This run uses the ASAP7 PDK with modified .lib files. The gates' delay, capacitance and power values were changed, so the results differ from those of the original ASAP7. The other PDK files (.lef, .gds, wire RC) are unchanged.

$ cat config.mk
export PLATFORM = asap7
export DESIGN_NAME = mudi_issue_ctrl
export DESIGN_NICKNAME = d
export VERILOG_FILES = /design/src/rtl/mudi_pkg.sv /design/src/rtl/mudi_shadow_cnt.sv /design/src/rtl/mudi_issue_ctrl.sv
export SDC_FILE = /design/constraint.sdc
export NUM_CORES = 1
export LEC_CHECK = 0
export BUFFER_PORTS_ARGS = -buffer_cell BUFx2_ASAP7_75t_R
export CAP_MARGIN = 20
export CORE_MARGIN = 1.2
export CORE_UTILIZATION = 30
export CORNER = WC
export CTS_CLUSTER_SIZE = 25
export DETAILED_ROUTE_END_ITERATION = 6
export PLACE_DENSITY = 0.93
export SLEW_MARGIN = 10
export SYNTH_ARGS = -nofsm -noshare
export SYNTH_HDL_FRONTEND = slang
export SYNTH_SLANG_ARGS = --single-unit
export WC_NLDM_LIB_FILES = /design/modified/asap7sc7p5t_AO_RVT_SS_nldm_211120.lib /design/modified/asap7sc7p5t_INVBUF_RVT_SS_nldm_220122.lib /design/modified/asap7sc7p5t_OA_RVT_SS_nldm_211120.lib /design/modified/asap7sc7p5t_SIMPLE_RVT_SS_nldm_211120.lib /design/modified/asap7sc7p5t_SEQ_RVT_SS_nldm_220123.lib
$ cat constraint.sdc
# times in ps, capacitances in fF
create_clock -name clk -period 350 [get_ports clk]
set_input_delay 17.5 -clock clk [delete_from_list [all_inputs] [get_ports clk]]
set_output_delay 17.5 -clock clk [all_outputs]
set_load 0.5 [all_outputs]
$ cat src/rtl/mudi_pkg.sv
// Shared types and helpers for the HI/LO multiply-divide issue path.
// Latency: none (types, constants and pure functions only).
// Backpressure: none; consumers apply the stall rules.
package mudi_pkg;

   // HI/LO op encoding as carried down the pipe and onto the unit interface
   typedef enum logic [2:0] {
      OP_MULT  = 3'd0,
      OP_MULTU = 3'd1,
      OP_DIV   = 3'd2,
      OP_DIVU  = 3'd3,
      OP_MTHI  = 3'd4,
      OP_MTLO  = 3'd5,
      OP_MFHI  = 3'd6,
      OP_MFLO  = 3'd7
   } hilo_op_t;

   // Which kind of multi-cycle operation the shadow counter is tracking
   typedef enum logic [1:0] {
      ST_IDLE = 2'd0,
      ST_MUL  = 2'd1,
      ST_DIV  = 2'd2
   } mudi_state_t;

   localparam int DEF_MUL_LAT = 5;
   localparam int DEF_DIV_LAT = 10;

   // Ops that occupy the unit for several cycles
   function automatic logic OP_IS_MULDIV(input hilo_op_t op);
      return (op <= OP_DIVU);
   endfunction

   // Single-cycle HI/LO writes, started but never keeping the unit busy
   function automatic logic OP_IS_MT(input hilo_op_t op);
      return (op == OP_MTHI) || (op == OP_MTLO);
   endfunction

endpackage

$ cat src/rtl/mudi_shadow_cnt.sv
// Shadow busy counter, op-kind state machine and sticky busy-mismatch flag.
// Latency: counter/state/flag all update one clock after the start or check.
// Backpressure: none; the counter value drives the stall decode in the parent.
module mudi_shadow_cnt
   import mudi_pkg::*;
#(
   parameter int MUL_LAT = DEF_MUL_LAT,
   parameter int DIV_LAT = DEF_DIV_LAT,
   parameter int CNT_W   = 4
) (
   input  logic             clk,
   input  logic             reset,
   input  logic             intReq,
   input  logic             start,
   input  hilo_op_t         op,
   input  logic             busy,
   output logic [CNT_W-1:0] cnt,
   output mudi_state_t      state,
   output logic             busyErr
);

   localparam logic [CNT_W-1:0] MUL_LOAD = CNT_W'(MUL_LAT);
   localparam logic [CNT_W-1:0] DIV_LOAD = CNT_W'(DIV_LAT);
   localparam logic [CNT_W-1:0] ONE      = CNT_W'(1);

   // Counter and state: an interrupt lets the count drain but parks it at 1,
   // so the D-stage stall keeps holding until the interrupt window closes.
   always_ff @(posedge clk) begin
      if (reset) begin
         cnt   <= '0;
         state <= ST_IDLE;
      end else if (intReq) begin
         if (cnt > ONE) begin
            cnt <= cnt - ONE;
         end
      end else if (start && OP_IS_MULDIV(op)) begin
         if ((op == OP_MULT) || (op == OP_MULTU)) begin
            cnt   <= MUL_LOAD;
            state <= ST_MUL;
         end else begin
            cnt   <= DIV_LOAD;
            state <= ST_DIV;
         end
      end else if (cnt != '0) begin
         cnt <= cnt - ONE;
         if (cnt == ONE) begin
            state <= ST_IDLE;
         end
      end
   end

   // Sticky flag: the unit's busy must mirror the shadow count every cycle
   always_ff @(posedge clk) begin
      if (reset) begin
         busyErr <= 1'b0;
      end else if ((cnt != '0) != busy) begin
         busyErr <= 1'b1;
      end
   end

endmodule

$ cat src/rtl/mudi_issue_ctrl.sv
// E-stage issue control for the HI/LO unit: start decode, operand drive, D-stage stall.
// Latency: start/stall/operands combinational; shadow count and busyErr registered.
// Backpressure: D_stall holds a D-stage HI/LO op until the shadow count drains. Optional stats: MUDI_STATS_EN.
module mudi_issue_ctrl
   import mudi_pkg::*;
#(
   parameter int MUL_LAT = DEF_MUL_LAT,
   parameter int DIV_LAT = DEF_DIV_LAT,
   parameter int CNT_W   = 4
) (
   input  logic        clk,
   input  logic        reset,
   input  logic        intReq,
   input  logic        E_valid,
   input  hilo_op_t    E_hiloOp,
   input  logic [31:0] E_rs,
   input  logic [31:0] E_rt,
   input  logic        D_isHilo,
   input  logic        MUDI_isBusy,
   output logic        E_isStart,
   output hilo_op_t    MUDI_mudiOp,
   output logic [31:0] MUDI_src1,
   output logic [31:0] MUDI_src2,
   output logic        D_stall,
   output logic        busyErr
`ifdef MUDI_STATS_EN
   ,
   output logic [31:0] statStall,
   output logic [31:0] statOps
`endif
);

   logic [CNT_W-1:0] cnt;
   mudi_state_t      state;

   // A start is only legal into an idle unit and never for a squashed op;
   // mfhi/mflo read HI/LO directly and never start the unit.
   assign E_isStart = E_valid
                    & (OP_IS_MULDIV(E_hiloOp) | OP_IS_MT(E_hiloOp))
                    & ~intReq
                    & (cnt == '0);

   // Any D-stage HI/LO op waits while the unit is busy or about to become busy;
   // an mthi/mtlo in E completes in one cycle and needs no stall.
   assign D_stall = D_isHilo & ((cnt != '0) | (E_isStart & OP_IS_MULDIV(E_hiloOp)));

   assign MUDI_mudiOp = E_hiloOp;
   assign MUDI_src1   = E_rs;
   assign MUDI_src2   = E_rt;

   mudi_shadow_cnt #(
      .MUL_LAT (MUL_LAT),
      .DIV_LAT (DIV_LAT),
      .CNT_W   (CNT_W)
   ) u_cnt (
      .clk     (clk),
      .reset   (reset),
      .intReq  (intReq),
      .start   (E_isStart),
      .op      (E_hiloOp),
      .busy    (MUDI_isBusy),
      .cnt     (cnt),
      .state   (state),
      .busyErr (busyErr)
   );

`ifdef MUDI_STATS_EN
   // Wrapping event counters for stall cycles and issued starts
   always_ff @(posedge clk) begin
      if (reset) begin
         statStall <= '0;
         statOps   <= '0;
      end else begin
         if (D_stall) begin
            statStall <= statStall + 32'd1;
         end
         if (E_isStart) begin
            statOps <= statOps + 32'd1;
         end
      end
   end
`endif

endmodule

$ cat asap7_excerpts/config.mk
# Excerpt of asap7/config.mk
# A value set with ?= is a default, which the design's own settings replace.
export DONT_USE_CELLS          = *x1p*_ASAP7* *xp*_ASAP7*
export DONT_USE_CELLS          += SDF* ICG*
export IO_PLACER_H             ?= M4
export IO_PLACER_V             ?= M5
export PLACE_DENSITY ?= 0.60
export MIN_ROUTING_LAYER       ?= M2
export MIN_CLK_ROUTING_LAYER   ?= M4
export MAX_ROUTING_LAYER       ?= M7
$ cat asap7_excerpts/tech.lef
# Excerpt of asap7/lef/asap7_tech_1x_201209.lef
LAYER M2
  TYPE ROUTING ;
  DIRECTION HORIZONTAL ;
  WIDTH 0.018 ;
  PITCH 0.045 0.036 ;
END M2
LAYER M3
  TYPE ROUTING ;
  DIRECTION VERTICAL ;
  PITCH 0.036 ;
  WIDTH 0.018 ;
END M3
LAYER M4
  TYPE ROUTING ;
  DIRECTION HORIZONTAL ;
  PITCH 0.048 ;
  WIDTH 0.024 ;
END M4
LAYER M5
  TYPE ROUTING ;
  DIRECTION VERTICAL ;
  PITCH 0.048 ;
  WIDTH 0.024 ;
END M5
LAYER M6
  TYPE ROUTING ;
  DIRECTION HORIZONTAL ;
  PITCH 0.064 ;
  WIDTH 0.032 ;
END M6
LAYER M7
  TYPE ROUTING ;
  DIRECTION VERTICAL ;
  PITCH 0.064 ;
  WIDTH 0.032 ;
  TYPE ROUTING ;
  DIRECTION VERTICAL ;
END M7
# Excerpt of asap7/lef/asap7sc7p5t_28_R_1x_220121a.lef
SITE asap7sc7p5t
  CLASS CORE ;
  SIZE 0.054 BY 0.270 ;
END asap7sc7p5t
$ cat asap7_excerpts/setRC.tcl
# Excerpt of asap7/setRC.tcl
# kohm/um and fF/um, for estimates until the routed wires are extracted.
set_layer_rc -layer M2 -resistance 4.62311E-02 -capacitance 1.84542E-01
set_layer_rc -layer M3 -resistance 3.63251E-02 -capacitance 1.53955E-01
set_layer_rc -layer M4 -resistance 2.03083E-02 -capacitance 1.89434E-01
set_layer_rc -layer M5 -resistance 1.93005E-02 -capacitance 1.71593E-01
set_layer_rc -layer M6 -resistance 1.18619E-02 -capacitance 1.76146E-01
set_layer_rc -layer M7 -resistance 1.25311E-02 -capacitance 1.47030E-01
set_wire_rc -signal -resistance 3.23151E-02 -capacitance 1.73323E-01
set_wire_rc -clock -resistance 5.13971E-02 -capacitance 1.44549E-01
$ cat asap7_excerpts/modified/cells.lib
/* modified .lib (not the original values) */
/* An excerpt, not the whole library; the values are the modified ones that the flow read. It holds,
   for a selection of cell families, the type with the most total area after synthesis of run 1.
   Some cells of the worst setup path after synthesis of run 1 are included. Delay tables are given
   for some arcs of that path, cut to the rows and columns near its slews and loads. Where several
   tables fit an arc's edges, the slowest sets its delay; tables that set no delay on this path are
   left out. The other tables are samples, cut to their first index points. All files have the units
   and conditions of the first. Other cells, attributes and tables are omitted. */
/* /design/modified/asap7sc7p5t_AO_RVT_SS_nldm_211120.lib (modified) */
library (asap7sc7p5t_AO_RVT_SS_nldm_211120) {
  delay_model : table_lookup;
  capacitive_load_unit (1,ff);
  leakage_power_unit : "1pW";
  time_unit : "1ps";
  voltage_unit : "1V";
  nom_voltage : 0.63;
  lu_table_template (delay_template_7x7_x1) {
    variable_1 : input_net_transition;
    variable_2 : total_output_net_capacitance;
  }
  cell (AO21x1_ASAP7_75t_R) {
    area : 0.08748;
    pin (Y) {
      direction : output;
      function : "(A1 * A2) + (B)";
      timing () {
        related_pin : "B";
        timing_sense : positive_unate;
        timing_type : combinational;
        when : "(!A1 * A2)";
        cell_rise (delay_template_7x7_x1) {
          index_1 ("5, 10, 20");
          index_2 ("0.72, 1.44");
          values ( \
            "17.8854, 22.3913", \
            "19.5483, 24.0324", \
            "22.7533, 27.2334" \
          );
        }
      }
    }
    pin (A1) {
      direction : input;
      capacitance : 0.432185;
      rise_capacitance : 0.432185;
      fall_capacitance : 0.42593;
    }
    pin (A2) {
      direction : input;
      capacitance : 0.443732;
      rise_capacitance : 0.443532;
      fall_capacitance : 0.443732;
    }
    pin (B) {
      direction : input;
      capacitance : 0.444478;
      rise_capacitance : 0.441286;
      fall_capacitance : 0.444478;
    }
  }
  cell (AOI211x1_ASAP7_75t_R) {
    area : 0.17496;
    leakage_power () {
      value : 1783.14;
    }
    pin (Y) {
      direction : output;
      function : "(!A1 * !B * !C) + (!A2 * !B * !C)";
    }
    pin (A1) {
      direction : input;
      capacitance : 0.639014;
      rise_capacitance : 0.636833;
      fall_capacitance : 0.639014;
    }
    pin (A2) {
      direction : input;
      capacitance : 0.708004;
      rise_capacitance : 0.700023;
      fall_capacitance : 0.708004;
    }
    pin (B) {
      direction : input;
      capacitance : 0.688897;
      rise_capacitance : 0.681561;
      fall_capacitance : 0.688897;
    }
    pin (C) {
      direction : input;
      capacitance : 0.759704;
      rise_capacitance : 0.759704;
      fall_capacitance : 0.757309;
    }
  }
}
/* /design/modified/asap7sc7p5t_INVBUF_RVT_SS_nldm_220122.lib (modified) */
library (asap7sc7p5t_INVBUF_RVT_SS_nldm_211120) {
  lu_table_template (delay_template_7x7_x1) {
    variable_1 : input_net_transition;
    variable_2 : total_output_net_capacitance;
  }
  power_lut_template (power_template_7x7_x1) {
    variable_1 : input_transition_time;
    variable_2 : total_output_net_capacitance;
  }
  cell (BUFx2_ASAP7_75t_R) {
    area : 0.0729;
    leakage_power () {
      value : 2263.08;
    }
    pin (Y) {
      direction : output;
      function : "A";
      timing () {
        related_pin : "A";
        timing_sense : positive_unate;
        timing_type : combinational;
        cell_rise (delay_template_7x7_x1) {
          index_1 ("5, 10");
          index_2 ("1.44, 2.88, 5.76");
          values ( \
            "19.2816, 23.4668, 31.0987", \
            "20.7803, 24.9842, 32.5376" \
          );
        }
      }
      internal_power () {
        related_pin : "A";
        rise_power (power_template_7x7_x1) {
          index_1 ("5, 10");
          index_2 ("1.44, 2.88, 5.76");
          values ( \
            "0.160213, 0.16751, 0.173221", \
            "0.157998, 0.165051, 0.170822" \
          );
        }
      }
    }
    pin (A) {
      direction : input;
      capacitance : 0.460915;
      rise_capacitance : 0.460915;
      fall_capacitance : 0.460801;
    }
  }
  cell (INVx1_ASAP7_75t_R) {
    area : 0.04374;
    leakage_power () {
      value : 1004.16;
    }
    pin (Y) {
      direction : output;
      function : "!A";
      timing () {
        related_pin : "A";
        timing_sense : negative_unate;
        timing_type : combinational;
        cell_rise (delay_template_7x7_x1) {
          index_1 ("5, 10");
          index_2 ("0.72, 1.44");
          values ( \
            "6.35906, 9.35891", \
            "7.49152, 10.5121" \
          );
        }
      }
    }
    pin (A) {
      direction : input;
      capacitance : 0.625067;
      rise_capacitance : 0.625067;
      fall_capacitance : 0.624361;
    }
  }
}
/* /design/modified/asap7sc7p5t_OA_RVT_SS_nldm_211120.lib (modified) */
library (asap7sc7p5t_OA_RVT_SS_nldm_211120) {
  lu_table_template (delay_template_7x7_x1) {
    variable_1 : input_net_transition;
    variable_2 : total_output_net_capacitance;
  }
  cell (OA21x2_ASAP7_75t_R) {
    area : 0.10206;
    leakage_power () {
      value : 4392.4;
    }
    pin (Y) {
      direction : output;
      function : "(A1 * B) + (A2 * B)";
      timing () {
        related_pin : "A1";
        timing_sense : positive_unate;
        timing_type : combinational;
        cell_rise (delay_template_7x7_x1) {
          index_1 ("5, 10, 20");
          index_2 ("1.44, 2.88, 5.76");
          values ( \
            "19.6282, 23.3997, 29.9823", \
            "20.6235, 24.4001, 30.9848", \
            "22.8675, 26.6261, 33.2158" \
          );
        }
      }
    }
    pin (A1) {
      direction : input;
      capacitance : 0.400144;
      rise_capacitance : 0.396498;
      fall_capacitance : 0.400144;
    }
    pin (A2) {
      direction : input;
      capacitance : 0.423481;
      rise_capacitance : 0.423481;
      fall_capacitance : 0.422873;
    }
    pin (B) {
      direction : input;
      capacitance : 0.414654;
      rise_capacitance : 0.414654;
      fall_capacitance : 0.409927;
    }
  }
}
/* /design/modified/asap7sc7p5t_SIMPLE_RVT_SS_nldm_211120.lib (modified) */
library (asap7sc7p5t_SIMPLE_RVT_SS_nldm_211120) {
  lu_table_template (delay_template_7x7_x1) {
    variable_1 : input_net_transition;
    variable_2 : total_output_net_capacitance;
  }
  power_lut_template (power_template_7x7_x1) {
    variable_1 : input_transition_time;
    variable_2 : total_output_net_capacitance;
  }
  cell (AND2x4_ASAP7_75t_R) {
    area : 0.1458;
    pin (Y) {
      direction : output;
      function : "(A * B)";
      timing () {
        related_pin : "B";
        timing_sense : positive_unate;
        timing_type : combinational;
        cell_rise (delay_template_7x7_x1) {
          index_1 ("10, 20");
          index_2 ("2.88, 5.76");
          values ( \
            "20.4271, 24.4748", \
            "22.8295, 26.8642" \
          );
        }
      }
    }
    pin (A) {
      direction : input;
      capacitance : 1.00998;
      rise_capacitance : 1.00998;
      fall_capacitance : 0.989262;
    }
    pin (B) {
      direction : input;
      capacitance : 0.969765;
      rise_capacitance : 0.969194;
      fall_capacitance : 0.969765;
    }
  }
  cell (AND3x1_ASAP7_75t_R) {
    area : 0.08748;
    leakage_power () {
      value : 2593.42;
    }
    pin (Y) {
      direction : output;
      function : "(A * B * C)";
    }
    pin (A) {
      direction : input;
      capacitance : 0.581588;
      rise_capacitance : 0.579869;
      fall_capacitance : 0.581588;
    }
    pin (B) {
      direction : input;
      capacitance : 0.541801;
      rise_capacitance : 0.541801;
      fall_capacitance : 0.532103;
    }
    pin (C) {
      direction : input;
      capacitance : 0.540964;
      rise_capacitance : 0.540964;
      fall_capacitance : 0.529392;
    }
  }
  cell (AND4x2_ASAP7_75t_R) {
    area : 0.11664;
    pin (Y) {
      direction : output;
      function : "(A * B * C * D)";
      timing () {
        related_pin : "D";
        timing_sense : positive_unate;
        timing_type : combinational;
        cell_rise (delay_template_7x7_x1) {
          index_1 ("20, 40, 80");
          index_2 ("1.44, 2.88, 5.76");
          values ( \
            "39.8281, 45.1518, 53.852", \
            "42.277, 47.6117, 56.2847", \
            "46.5284, 51.9432, 60.6236" \
          );
        }
      }
    }
    pin (A) {
      direction : input;
      capacitance : 0.585033;
      rise_capacitance : 0.5846;
      fall_capacitance : 0.585033;
    }
    pin (B) {
      direction : input;
      capacitance : 0.540754;
      rise_capacitance : 0.540754;
      fall_capacitance : 0.530646;
    }
    pin (C) {
      direction : input;
      capacitance : 0.536907;
      rise_capacitance : 0.536907;
      fall_capacitance : 0.525837;
    }
    pin (D) {
      direction : input;
      capacitance : 0.55564;
      rise_capacitance : 0.55564;
      fall_capacitance : 0.543313;
    }
  }
  cell (AND5x2_ASAP7_75t_R) {
    area : 0.2916;
    pin (Y) {
      direction : output;
      function : "(A * B * C * D * E)";
      timing () {
        related_pin : "E";
        timing_sense : positive_unate;
        timing_type : combinational;
        cell_rise (delay_template_7x7_x1) {
          index_1 ("20, 40, 80");
          index_2 ("5.76, 11.52, 23.04");
          values ( \
            "55.6753, 70.5815, 97.933", \
            "58.4893, 73.3565, 100.736", \
            "62.9364, 77.8946, 105.271" \
          );
        }
      }
    }
    pin (A) {
      direction : input;
      capacitance : 0.986663;
      rise_capacitance : 0.983924;
      fall_capacitance : 0.986663;
    }
    pin (B) {
      direction : input;
      capacitance : 0.938209;
      rise_capacitance : 0.938209;
      fall_capacitance : 0.905481;
    }
    pin (C) {
      direction : input;
      capacitance : 0.967054;
      rise_capacitance : 0.967054;
      fall_capacitance : 0.933651;
    }
    pin (D) {
      direction : input;
      capacitance : 0.934904;
      rise_capacitance : 0.934904;
      fall_capacitance : 0.89375;
    }
    pin (E) {
      direction : input;
      capacitance : 0.920154;
      rise_capacitance : 0.920154;
      fall_capacitance : 0.880007;
    }
  }
  cell (NAND2x1_ASAP7_75t_R) {
    area : 0.08748;
    leakage_power () {
      value : 1968.41;
    }
    pin (Y) {
      direction : output;
      function : "(!A) + (!B)";
      timing () {
        related_pin : "A";
        timing_sense : negative_unate;
        timing_type : combinational;
        cell_rise (delay_template_7x7_x1) {
          index_1 ("5, 10, 20");
          index_2 ("0.72, 1.44");
          values ( \
            "10.8693, 14.3158", \
            "12.0632, 15.5393", \
            "14.632, 18.087" \
          );
        }
      }
    }
    pin (A) {
      direction : input;
      capacitance : 0.786164;
      rise_capacitance : 0.786164;
      fall_capacitance : 0.758557;
    }
    pin (B) {
      direction : input;
      capacitance : 0.785777;
      rise_capacitance : 0.785699;
      fall_capacitance : 0.785777;
    }
  }
  cell (NOR2x1_ASAP7_75t_R) {
    area : 0.08748;
    leakage_power () {
      value : 2515.71;
    }
    pin (Y) {
      direction : output;
      function : "(!A * !B)";
      timing () {
        related_pin : "A";
        timing_sense : negative_unate;
        timing_type : combinational;
        cell_rise (delay_template_7x7_x1) {
          index_1 ("5, 10");
          index_2 ("0.72, 1.44, 2.88");
          values ( \
            "11.853, 15.8056, 23.6245", \
            "13.2403, 17.2222, 25.0732" \
          );
        }
      }
    }
    pin (A) {
      direction : input;
      capacitance : 0.930803;
      rise_capacitance : 0.903961;
      fall_capacitance : 0.930803;
    }
    pin (B) {
      direction : input;
      capacitance : 0.946097;
      rise_capacitance : 0.946097;
      fall_capacitance : 0.944392;
    }
  }
  cell (OR3x1_ASAP7_75t_R) {
    area : 0.08748;
    leakage_power () {
      value : 1165.69;
    }
    pin (Y) {
      direction : output;
      function : "(A) + (B) + (C)";
      timing () {
        related_pin : "A";
        timing_sense : positive_unate;
        timing_type : combinational;
        cell_rise (delay_template_7x7_x1) {
          index_1 ("5, 10, 20");
          index_2 ("0.72, 1.44");
          values ( \
            "17.9032, 22.4388", \
            "19.5263, 24.0841", \
            "22.7631, 27.2967" \
          );
        }
      }
    }
    pin (A) {
      direction : input;
      capacitance : 0.494261;
      rise_capacitance : 0.494261;
      fall_capacitance : 0.493595;
    }
    pin (B) {
      direction : input;
      capacitance : 0.459813;
      rise_capacitance : 0.453878;
      fall_capacitance : 0.459813;
    }
    pin (C) {
      direction : input;
      capacitance : 0.460282;
      rise_capacitance : 0.452241;
      fall_capacitance : 0.460282;
    }
  }
  cell (XNOR2x2_ASAP7_75t_R) {
    area : 0.16038;
    leakage_power () {
      value : 3804.75;
    }
    pin (Y) {
      direction : output;
      function : "(A * B) + (!A * !B)";
      timing () {
        related_pin : "A";
        timing_sense : positive_unate;
        timing_type : combinational;
        when : "B";
        cell_rise (delay_template_7x7_x1) {
          index_1 ("5, 10, 20");
          index_2 ("1.44, 2.88");
          values ( \
            "24.8139, 29.3934", \
            "25.8437, 30.4248", \
            "27.8734, 32.446" \
          );
        }
      }
      internal_power () {
        related_pin : "B";
        when : "!A";
        rise_power (power_template_7x7_x1) {
          index_1 ("5, 10, 20");
          index_2 ("1.44, 2.88");
          values ( \
            "0.428882, 0.435001", \
            "0.424958, 0.430948", \
            "0.421087, 0.427112" \
          );
        }
      }
    }
    pin (A) {
      direction : input;
      capacitance : 0.75784;
      rise_capacitance : 0.757157;
      fall_capacitance : 0.75784;
    }
    pin (B) {
      direction : input;
      capacitance : 0.721384;
      rise_capacitance : 0.721384;
      fall_capacitance : 0.649864;
    }
  }
}
/* /design/modified/asap7sc7p5t_SEQ_RVT_SS_nldm_220123.lib (modified) */
library (asap7sc7p5t_SEQ_RVT_SS_nldm_220123) {
  lu_table_template (delay_template_7x7) {
    variable_1 : input_net_transition;
    variable_2 : total_output_net_capacitance;
  }
  power_lut_template (passive_power_template_7x1) {
    variable_1 : input_transition_time;
  }
  cell (DFFHQNx1_ASAP7_75t_R) {
    area : 0.2916;
    leakage_power () {
      value : 4407.54;
    }
    pin (QN) {
      direction : output;
      function : "IQN";
      timing () {
        related_pin : "CLK";
        timing_sense : non_unate;
        timing_type : rising_edge;
        cell_rise (delay_template_7x7) {
          index_1 ("5, 10");
          index_2 ("2.88, 5.76");
          values ( \
            "51.6471, 63.8916", \
            "52.6956, 64.938" \
          );
        }
      }
    }
    pin (CLK) {
      direction : input;
      capacitance : 0.361777;
      rise_capacitance : 0.361719;
      fall_capacitance : 0.361777;
      internal_power () {
        when : "(!D * !QN)";
        fall_power (passive_power_template_7x1) {
          index_1 ("5, 10, 20");
          values ( \
            "0.573154, 0.570483, 0.56528" \
          );
        }
      }
    }
    pin (D) {
      direction : input;
      capacitance : 0.425028;
      rise_capacitance : 0.425028;
      fall_capacitance : 0.420112;
    }
    ff (IQN,IQNN) {
      clocked_on : "CLK";
      next_state : "!D";
    }
  }
}
The following results are with the modified .lib, not the original.
# Use of the excerpt's cells after synthesis of run 1
# synth_cell_usage
cell	count	total_area_um2
BUFx2	70	5.103
DFFHQNx1	5	1.458
XNOR2x2	3	0.481
AND3x1	4	0.350
AND4x2	3	0.350
INVx1	7	0.306
OA21x2	3	0.306
AND5x2	1	0.292
AOI211x1	1	0.175
NAND2x1	2	0.175
AND2x4	1	0.146
AO21x1	1	0.087
NOR2x1	1	0.087
OR3x1	1	0.087
types not in the excerpt (4)	4	0.467
total	107	9.871

# Cell delays on the worst setup path before layout of run 1
# Ideal clock, no wire load.
# synth_launch
path_kind	reg-to-reg
launch_clock_arrival_ps	0.0
# synth_path_arcs
cell	arc	edge_in_out	input_slew_ps	fanout	load_cap_fF	arc_delay_ps
DFFHQNx1	CLK to QN	rise to rise	0.0	6	3.64	53.8
AND4x2	D to Y	rise to rise	40.0	4	3.21	48.6
AND5x2	E to Y	rise to rise	28.2	1	0.44	43.1
AO21x1	B to Y	rise to rise	13.7	1	0.97	22.3
AND2x4	B to Y	rise to rise	19.1	1	0.43	19.2
# synth_capture
arrival_time_ps	186.9
required_time_ps	334.6
path_slack_ps	147.6

The following results are with the modified .lib, not the original.
==> results of run 1 <==
[kinds of logic after synthesis]
kind of cell	after synthesis	synth area share, %
xor+xnor	3	4.87
simple gates	14	16.0
flops	5	14.8
compound gates	8	9.60
buf+inv	77	54.8
[cell usage in the layout (no fill, tap or decap)]
cell type,Yosys,routed
BUFx2,70,16
INVx1,7,7
DFFHQNx1,5,5
AND3x1,4,4
AND4x2,3,3
XNOR2x2,3,3
OA21x2,3,3
NAND2x1,2,2
AOI211x1,1,1
OR3x1,1,1
AND2x2,1,1
NOR2x1,1,1
OA211x2,1,1
AND5x2,1,1
AO21x1,1,1
AND2x4,1,1
OA22x2,1,1
AOI21x1,1,1
[layout make-up]
class	instances	area, um2
inverters	7	0.306
flip-flops and latches	5	1.46
multi-input cells	25	3.00
repair buffers	12	0.875
clock buffers	4	0.292
well taps	40	1.17
fillers	147	23.5
[path summary, 6_finish.rpt]
kind	startpoint	to	slack (ps)	cells past startpoint
min	reset	u_cnt.busyErr$_SDFFE_PP0P_	5	3
min reg2reg	u_cnt.busyErr$_SDFFE_PP0P_	u_cnt.busyErr$_SDFFE_PP0P_	60	2
max	u_cnt.cnt[1]$_SDFFE_PP0P_	E_isStart	122	4
max reg2reg	u_cnt.cnt[1]$_SDFFE_PP0P_	u_cnt.cnt[1]$_SDFFE_PP0P_	144	4
[report_power, final]
part	internal (mW)	switching, mW	leakage (nW)
logic	0.0420	0.0177	74.1
registers	0.0316	0.00718	19.8
clock network	0.0104	0.00494	4.53
[metrics by stage]
stage               total power, mW  instance area (um2)  hold WS, ps  utilization [%]
CTS                           0.115                 7.10         4.59             23.2
finish                        0.114                 7.10         5.42             23.2
floorplan                     0.105                 9.87         26.0                -
detailed placement           0.0991                 6.81         35.0             22.2
global placement             0.0983                 6.81         35.0             22.2
global route                  0.119                 7.10         4.05             23.2
[routing by layer]
layer  share of wire [%]  routed length [um]  track usage, %  vias to the layer above
M1                     -                   -               -                      160
M2                    24                  34            3.03                      176
M3                    33                  47            3.91                       52
M4                    20                  28            3.42                       83
M5                    19                  27            3.19                       22
M6                   2.8                   4            1.23                        0
M7                     0                   0               0                        -
[sequential cells by signal (all words and copies together) (netlist names)]
name / count
u_cnt.cnt: 4
u_cnt.busyErr: 1
[worst register-to-register path, stage by stage (launching register included)]
cell	delay [ps]
DFFHQNx1	60
AND4x2	51
AND5x2	44
AO21x1	23
AND2x4	19
==> flow_metrics.tcl, run 1 <==
set metrics [dict create \
    place.gp.congestion 0.459 \
    power_density_nw_per_um2 16000 \
    seq_area_frac_synth_pct 14.8 \
    ys_types 18 \
    drc_errors 0 \
    drive_gt1_share_pct 56.6 \
    die_area_um2 66.2 \
    die_w_um 8.14 \
    synth_common_cells "BUFx2 (70), INVx1 (7), DFFHQNx1 (5)" \
    leakage_nw 98.4 \
    relSlewSlack_pct 85.0 \
    async_flop_share_pct 0 \
    die_y_um 8.14 \
    rows 20 \
    place_hpwl_um 118 \
    io_pins 143 \
    crit_arrival_ps 211 \
    worst_pin_slew_ps 47.9 \
    start_kind "register" \
    crit_path_cell_trace "AND4x2 -> NAND2x1 -> AOI211x1 -> BUFx2" \
    synth_top_cell_area_share_pct 51.7 \
    vias_per_cell 5.30 \
    fin_nets 127 \
    cts-buffers-inserted 3 \
    cts_setup_buffers 0 \
    period_share_pct 65.1 \
    slew_violations 0 \
    grt_max_degree 7 \
    first_iter_violations 1 \
    hold_viol_final 0 \
    grt_pass1_wl_um 219 \
    critPathMaxFanout 6 \
    syn_nets 180 \
    vias 493 \
    drt-total-wl_um 143 \
    ctsResizeCount 0 \
    hp-class "primary input to register" \
    status "finished clean" \
    critPathBufInv 1 \
    cts_buffer_depth 2 \
    wl_per_cell_um 1.54 \
    core_area_um2 30.6 \
    hold_buffers 0 \
    crit_family "simple AND/OR/NAND/NOR gates" \
    syn_inst 107 \
    place_inst 89 \
    synth_seq_cells 5 \
    grt_pass1_vias 496 \
    rsz0062_at_grt "false" \
    worst_path_max_delay_cell "DFFHQNx1" \
    synth_ff_type "DFFHQNx1" \
    clk_pin_slew_worst_paths_ps 14 \
    setup_slack_ps 122 \
    cts_max_level 1 \
    synth_most_common_cell "BUFx2" \
    drv_cap 0 \
    antenna_left 0 \
    cts_tree "done" \
    synth_area_um2 9.87 \
    setup_tns_ps 0 \
    grt_usage_pct 2.76 \
    layoutNonFillerInstCount 93 \
    end_kind "output pin" \
    crit_type "register to output pin" \
    synthToLayoutAreaGrowth_pct -28.1 \
    yosysWarnings 1 \
    critical_path_required_ps 333 \
    grt_overflow_total 0 \
    clkSinkCount 5 \
    synth_area_leaders "BUFx2 (52%), DFFHQNx1 (15%), XNOR2x2 (4.9%)" \
    ir_worst_vdd_uv 4040 \
    start_util_pct 32.2 \
    setup_viol 0 \
    clock-root-buffer "BUFx2" \
    yosysTopAreaCell "BUFx2" \
    fmax_mhz 4390 \
    io_buffer_count 12 \
    slowest_delay_ps 60 \
    insertion_delay_ps 40 \
    firstDrtPassIters 2 \
    fin_crit_ps 228 \
    syn_avg_cell_area_um2 0.0923 \
    pre_cts_ws_ps 142 \
    n_antenna_cell 0 \
    fin_skew_ps 2.04 \
]
No activity file was read; power rests on OpenSTA's default activity.
==> run 2: changes to the inputs <==
- CORE_UTILIZATION: 30 -> 26
- PLACE_DENSITY: 0.93 -> 0.86
- clock period: 350 -> 200 ps (I/O delays scaled with it)
The following results are with the modified .lib, not the original.
==> run 2 against run 1 <==
The flow now finishes with violations (setup timing). Combinational power grew to 2.5 times the previous value. Sequential share of layout area shrank 2.7 points. Global-route usage rose by 0.18 points. Register-to-register slack worse by 150 ps. Critical path depth rose by 1. Non-clock buffer count rose by 10. Routed wire length increased by 24%. Clock power up 74%. Core utilization fell by 0.58 points. Final cell count is 15% higher. Hold slack improved by 11 ps. Largest power group unchanged. Highest routed layer unchanged.
==> flow_metrics.tcl, run 2 (synthesis gave the netlist of run 1 again) <==
set metrics [dict create \
    status "complete, but fails checks" \
    violations "setup timing" \
    final_cell_mix "BUFx2 (15), BUFx3 (10), INVx1 (7), DFFHQNx1 (5), AND3x1 (4)" \
    largest_reg_flops 4 \
    place_inst 97 \
    die_area_um2 73.3 \
    insertion_delay_ps 40 \
    critPathMaxFanout 4 \
    seqPwrFrac_pct 25.1 \
    grt_usage_pct 2.94 \
    worst_pin_slew_ps 32.3 \
    clkSinkCount 5 \
    pwr-share-comb_pct 63.7 \
    hp-class "primary input to register" \
    synthToLayoutAreaGrowth_pct -17.0 \
    cts_tree "done" \
    critPathBufInv 1 \
    cts_max_level 1 \
    firstDrtPassIters 2 \
    leakage_nw 121 \
    slowest_delay_ps 48 \
    setup_viol 1 \
    first_iter_violations 4 \
    fin_skew_ps 1.90 \
    slew_violations 0 \
    cts_buffer_depth 2 \
    switching_power_uw 59.6 \
    power_density_nw_per_um2 29200 \
    antenna_left 0 \
    grt_max_degree 7 \
    end_kind "register" \
    die_y_um 8.56 \
    largest_registers "u_cnt.cnt x4, u_cnt.busyErr x1" \
    netSwitchingFraction_pct 25.0 \
    worst_path_max_delay_cell "AND4x2" \
    vias_per_cell 5.26 \
    start_util_pct 27.2 \
    layoutNonFillerInstCount 107 \
    start_kind "register" \
    crit_arrival_ps 231 \
    clk_pin_slew_worst_paths_ps 14 \
    fillerInstances 168 \
    fin_crit_ps 202 \
    hold_viol_final 0 \
    clock-root-buffer "BUFx2" \
    io_buffer_count 12 \
    critical_path_required_ps 229 \
    vias 563 \
    rows 22 \
    r2r_setup_slack_ps -2 \
    crit_type "register to register" \
    drc_errors 0 \
    grt_overflow_total 0 \
    top_register "u_cnt.cnt" \
    place_hpwl_um 149 \
    final_common_cell "BUFx2" \
    wl_per_cell_um 1.66 \
    crit_path_cell_trace "AND4x2 -> BUFx3 -> AND5x2 -> AO21x1 -> AND2x4" \
    p_int_uw 179 \
    drv_cap 0 \
    grt_pass1_vias 525 \
    grt_pass1_wl_um 253 \
    fmax_mhz 4950 \
    drive_gt1_share_pct 65.1 \
    die_w_um 8.56 \
    core_area_um2 36.2 \
    final_util_pct 22.6 \
    relSlewSlack_pct 89.9 \
    place.gp.congestion 0.486 \
    setup_slack_ps -1.98 \
    cts-buffers-inserted 3 \
    n_antenna_cell 0 \
    rsz0062_at_grt "true" \
    ir_worst_vdd_uv 3890 \
    fin_nets 137 \
    crit_family "simple AND/OR/NAND/NOR gates" \
    io_pins 143 \
    period_share_pct 101 \
    drt-total-wl_um 178 \
    pwr-share-clk_pct 11.2 \
]
[run 2: cell count changes in the layout (fill, tap and decap cells not counted), sizes merged]
cell	previous run	this run
BUF	16	26
[run 2: worst paths after layout]
check                                                 from                          to  cells after the start
worst max-delay path             u_cnt.cnt[3]$_SDFFE_PP0P_   u_cnt.cnt[1]$_SDFFE_PP0P_                      5
worst min-delay path                                 reset  u_cnt.busyErr$_SDFFE_PP0P_                      4
worst max register to register   u_cnt.cnt[3]$_SDFFE_PP0P_   u_cnt.cnt[1]$_SDFFE_PP0P_                      5
worst min register to register  u_cnt.busyErr$_SDFFE_PP0P_  u_cnt.busyErr$_SDFFE_PP0P_                      2
[run 2: power by group through the flow]
stage          combinational [mW]  sequential (mW)  clock, mW
6_report                    0.152           0.0599     0.0268
5_1_grt                     0.158           0.0606     0.0286
4_1_cts                     0.135           0.0602     0.0270
3_5_place_dp                0.125           0.0609          0
3_3_place_gp                0.124           0.0604          0
2_1_floorplan               0.116           0.0666          0
[run 2: routing by layer]
layer  track usage (%)  routed length [um]
M2                3.49                  41
M3                3.72                  53
M4                3.49                  37
M5                4.14                  41
M6               0.861                   4
M7                   0                   0
[run 2: layout make-up]
cell class	count	area, um2	share of cell area, %
clock buffers	4	0.292	3.56
repair buffers	22	1.79	21.9
multi-input cells	25	3.06	37.4
well taps	44	1.28	15.7
flip-flops and latches	5	1.46	17.8
inverters	7	0.306	3.74
[run 2: through the flow]
step / setup WS (ps) / hold WS, ps / power [mW] / TNS (ps) / cell area, um2
after CTS: -1.44 / 16.3 / 0.223 / -1.44 / 7.79
final: -1.98 / 16.6 / 0.239 / -1.98 / 8.19
after floorplan: 6.88 / 18.5 / 0.183 / 0 / 9.87
after global routing: -5.99 / 16.0 / 0.248 / -16.0 / 8.19
after detailed placement: 16.2 / 20.0 / 0.186 / 0 / 7.28
after global placement: 18.4 / 20.0 / 0.184 / 0 / 7.28
[run 2: timing repair]
| item | 4_1_cts | 5_1_grt |
|---|---|---|
| gates resized for setup | 1 | 3 |
| setup buffers | 1 | 4 |
| hold buffers | 1 | 0 |
| hold endpoints to repair | 2 | 0 |
| cloned | 0 | 0 |
| pin swaps | 2 | 4 |
| endpoints found under the setup margin | 1 | 3 |
[run 2: worst reg2reg max path, stage by stage, from the launching register on]
cell      delay (ps)
DFFHQNx1          45
AND4x2            48
BUFx3             24
AND5x2            32
AO21x1            23
AND2x4            20
==> run 3: changes to the inputs <==
- SKIP_LAST_GASP: not set -> 1
The following results are with the modified .lib, not the original.
==> run 3 against run 2 <==
The run still ends with setup timing unresolved. Count of clock-buffer cells in the layout is the same. Flip-flop and latch count did not move. Core utilization is 0.16 points higher. Setup slack better by 0.085 ps. Final cell count up 0.93%. Clock power barely moved. Clock skew decreased by 0.060 ps. Routed wire length is the same. Largest cell class unchanged.
==> flow_metrics.tcl, run 3 (synthesis gave the netlist of run 1 again) <==
set metrics [dict create \
    worst_pin_slew_ps 32.6 \
    wl_m4_um 37 \
    insertion_delay_ps 40 \
    holdPathStages 4 \
    drc_errors 0 \
    pwr-share-comb_pct 64.0 \
    critPathLaunch "u_cnt.cnt[3]$_SDFFE_PP0P_" \
    place_hpwl_um 149 \
    setup_tns_ps -1.89 \
    grt_overflow_total 0 \
    r2r_setup_slack_ps -2 \
    final_cell_mix "BUFx2 (15), BUFx3 (12), INVx1 (7), DFFHQNx1 (5), AND3x1 (4)" \
    reg2reg_depth 5 \
    vias 562 \
    stdcell_area_um2 8.25 \
    cts_buffer_depth 2 \
    fin_skew_ps 1.84 \
    synthToLayoutAreaGrowth_pct -16.4 \
    wl_per_cell_um 1.65 \
    rows 22 \
    p_int_uw 181 \
    end_kind "register" \
    clk_pin_slew_worst_paths_ps 14 \
    grt_max_degree 7 \
    critPathMaxFanout 4 \
    die_area_um2 73.3 \
    clkSinkCount 5 \
    cts-buffers-inserted 3 \
    reg2reg_to "u_cnt.cnt[1]$_SDFFE_PP0P_" \
    fin_nets 138 \
    io_pins 143 \
    setup_viol 1 \
    final_common_cell "BUFx2" \
    drive_gt1_share_pct 65.6 \
    top_register "u_cnt.cnt" \
    cts_max_level 1 \
    grt_usage_pct 2.94 \
    power_density_nw_per_um2 29200 \
    start_util_pct 27.2 \
    pwr-share-clk_pct 11.1 \
    largest_reg_flops 4 \
    start_kind "register" \
    io_buffer_count 12 \
    layoutNonFillerInstCount 108 \
    pre_cts_ws_ps 16.2 \
    crit_type "register to register" \
    seqPwrFrac_pct 24.9 \
    n_antenna_cell 0 \
    drt-total-wl_um 178 \
    dr_wl_m3_um 53 \
    hp-class "primary input to register" \
    place.gp.congestion 0.486 \
    hold_viol_final 0 \
    clock-root-buffer "BUFx2" \
    final_util_pct 22.8 \
    relSlewSlack_pct 89.8 \
    fin_crit_ps 202 \
    critical_path_required_ps 229 \
    die_y_um 8.56 \
    cts_tree "done" \
    core_area_um2 36.2 \
    antenna_left 0 \
    switching_power_uw 59.7 \
    violations "setup timing" \
    setup_slack_ps -1.89 \
    placed_area_um2 7.28 \
    die_w_um 8.56 \
    fmax_mhz 4950 \
    grt_pass1_vias 525 \
    largest_registers "u_cnt.cnt x4, u_cnt.busyErr x1" \
    hold_end "u_cnt.busyErr$_SDFFE_PP0P_" \
    r2r-start "u_cnt.cnt[3]$_SDFFE_PP0P_" \
    vias_per_cell 5.20 \
    rsz0062_at_grt "true" \
    crit_arrival_ps 231 \
    ir_worst_vdd_uv 3900 \
    drv_cap 0 \
    first_iter_violations 6 \
    worstHoldStart "reset" \
    status "complete, but fails checks" \
    slew_violations 0 \
    leakage_nw 122 \
    place_inst 97 \
    netSwitchingFraction_pct 24.8 \
    firstDrtPassIters 2 \
    wl_m2_um 41 \
    period_share_pct 101 \
    grt_pass1_wl_um 253 \
]
## run 3: worst max path at each step
stage                                            to  slack (ps)  cells after the start
after CTS                 u_cnt.cnt[1]$_SDFFE_PP0P_          -2                      5
after global routing      u_cnt.cnt[1]$_SDFFE_PP0P_          -6                      5
after global placement    u_cnt.cnt[1]$_SDFFE_PP0P_          18                      4
after detailed placement  u_cnt.cnt[1]$_SDFFE_PP0P_          16                      4
final                     u_cnt.cnt[1]$_SDFFE_PP0P_          -2                      5
after floorplan           u_cnt.cnt[1]$_SDFFE_PP0P_           7                      4
## run 3: what timing repair did
action / CTS / global route
hold buffers: 1 / 0
hold endpoints to repair: 2 / 0
resized for setup: 1 / 2
setup buffers: 1 / 5
pin swaps: 1 / 5
endpoints found under the setup margin: 1 / 3
## run 3: power groups by stage
stage / Combinational (mW) / Clock, mW / Sequential (mW)
after floorplan: 0.116 / 0 / 0.0666
after global placement: 0.124 / 0 / 0.0604
after detailed placement: 0.125 / 0 / 0.0609
after CTS: 0.135 / 0.0270 / 0.0602
after global routing: 0.161 / 0.0286 / 0.0606
final: 0.154 / 0.0268 / 0.0599
## run 3: metal layers
metal  GRT usage (%)  vias up  part of all wire, %
M1                 -      182                    -
M2              3.49      214                   23
M3              3.72       48                   30
M4              3.49       98                   21
M5              4.14       20                   23
M6             0.861        0                  2.2
M7                 0        -                    0
## run 3: worst max-delay path, cell delays in order, from the launching register on
cell      delay, ps
DFFHQNx1         45
AND4x2           48
BUFx3            24
AND5x2           32
AO21x1           23
AND2x4           19
## run 3: area by class of cell
class	instances	area, um2
Sequential cell	5	1.46
Fill cell	171	28.0
Multi-Input combinational cell	25	3.06
Clock buffer	4	0.292
Inverter	7	0.306
Timing Repair Buffer	23	1.85
Tap cell	44	1.28
## run 3: metrics by stage
step	power [mW]	hold slack (ps)
CTS	0.222	16.3
global route	0.250	16.0
detailed placement	0.186	20.0
floorplan	0.183	18.5
global placement	0.184	20.0
finish	0.241	16.5
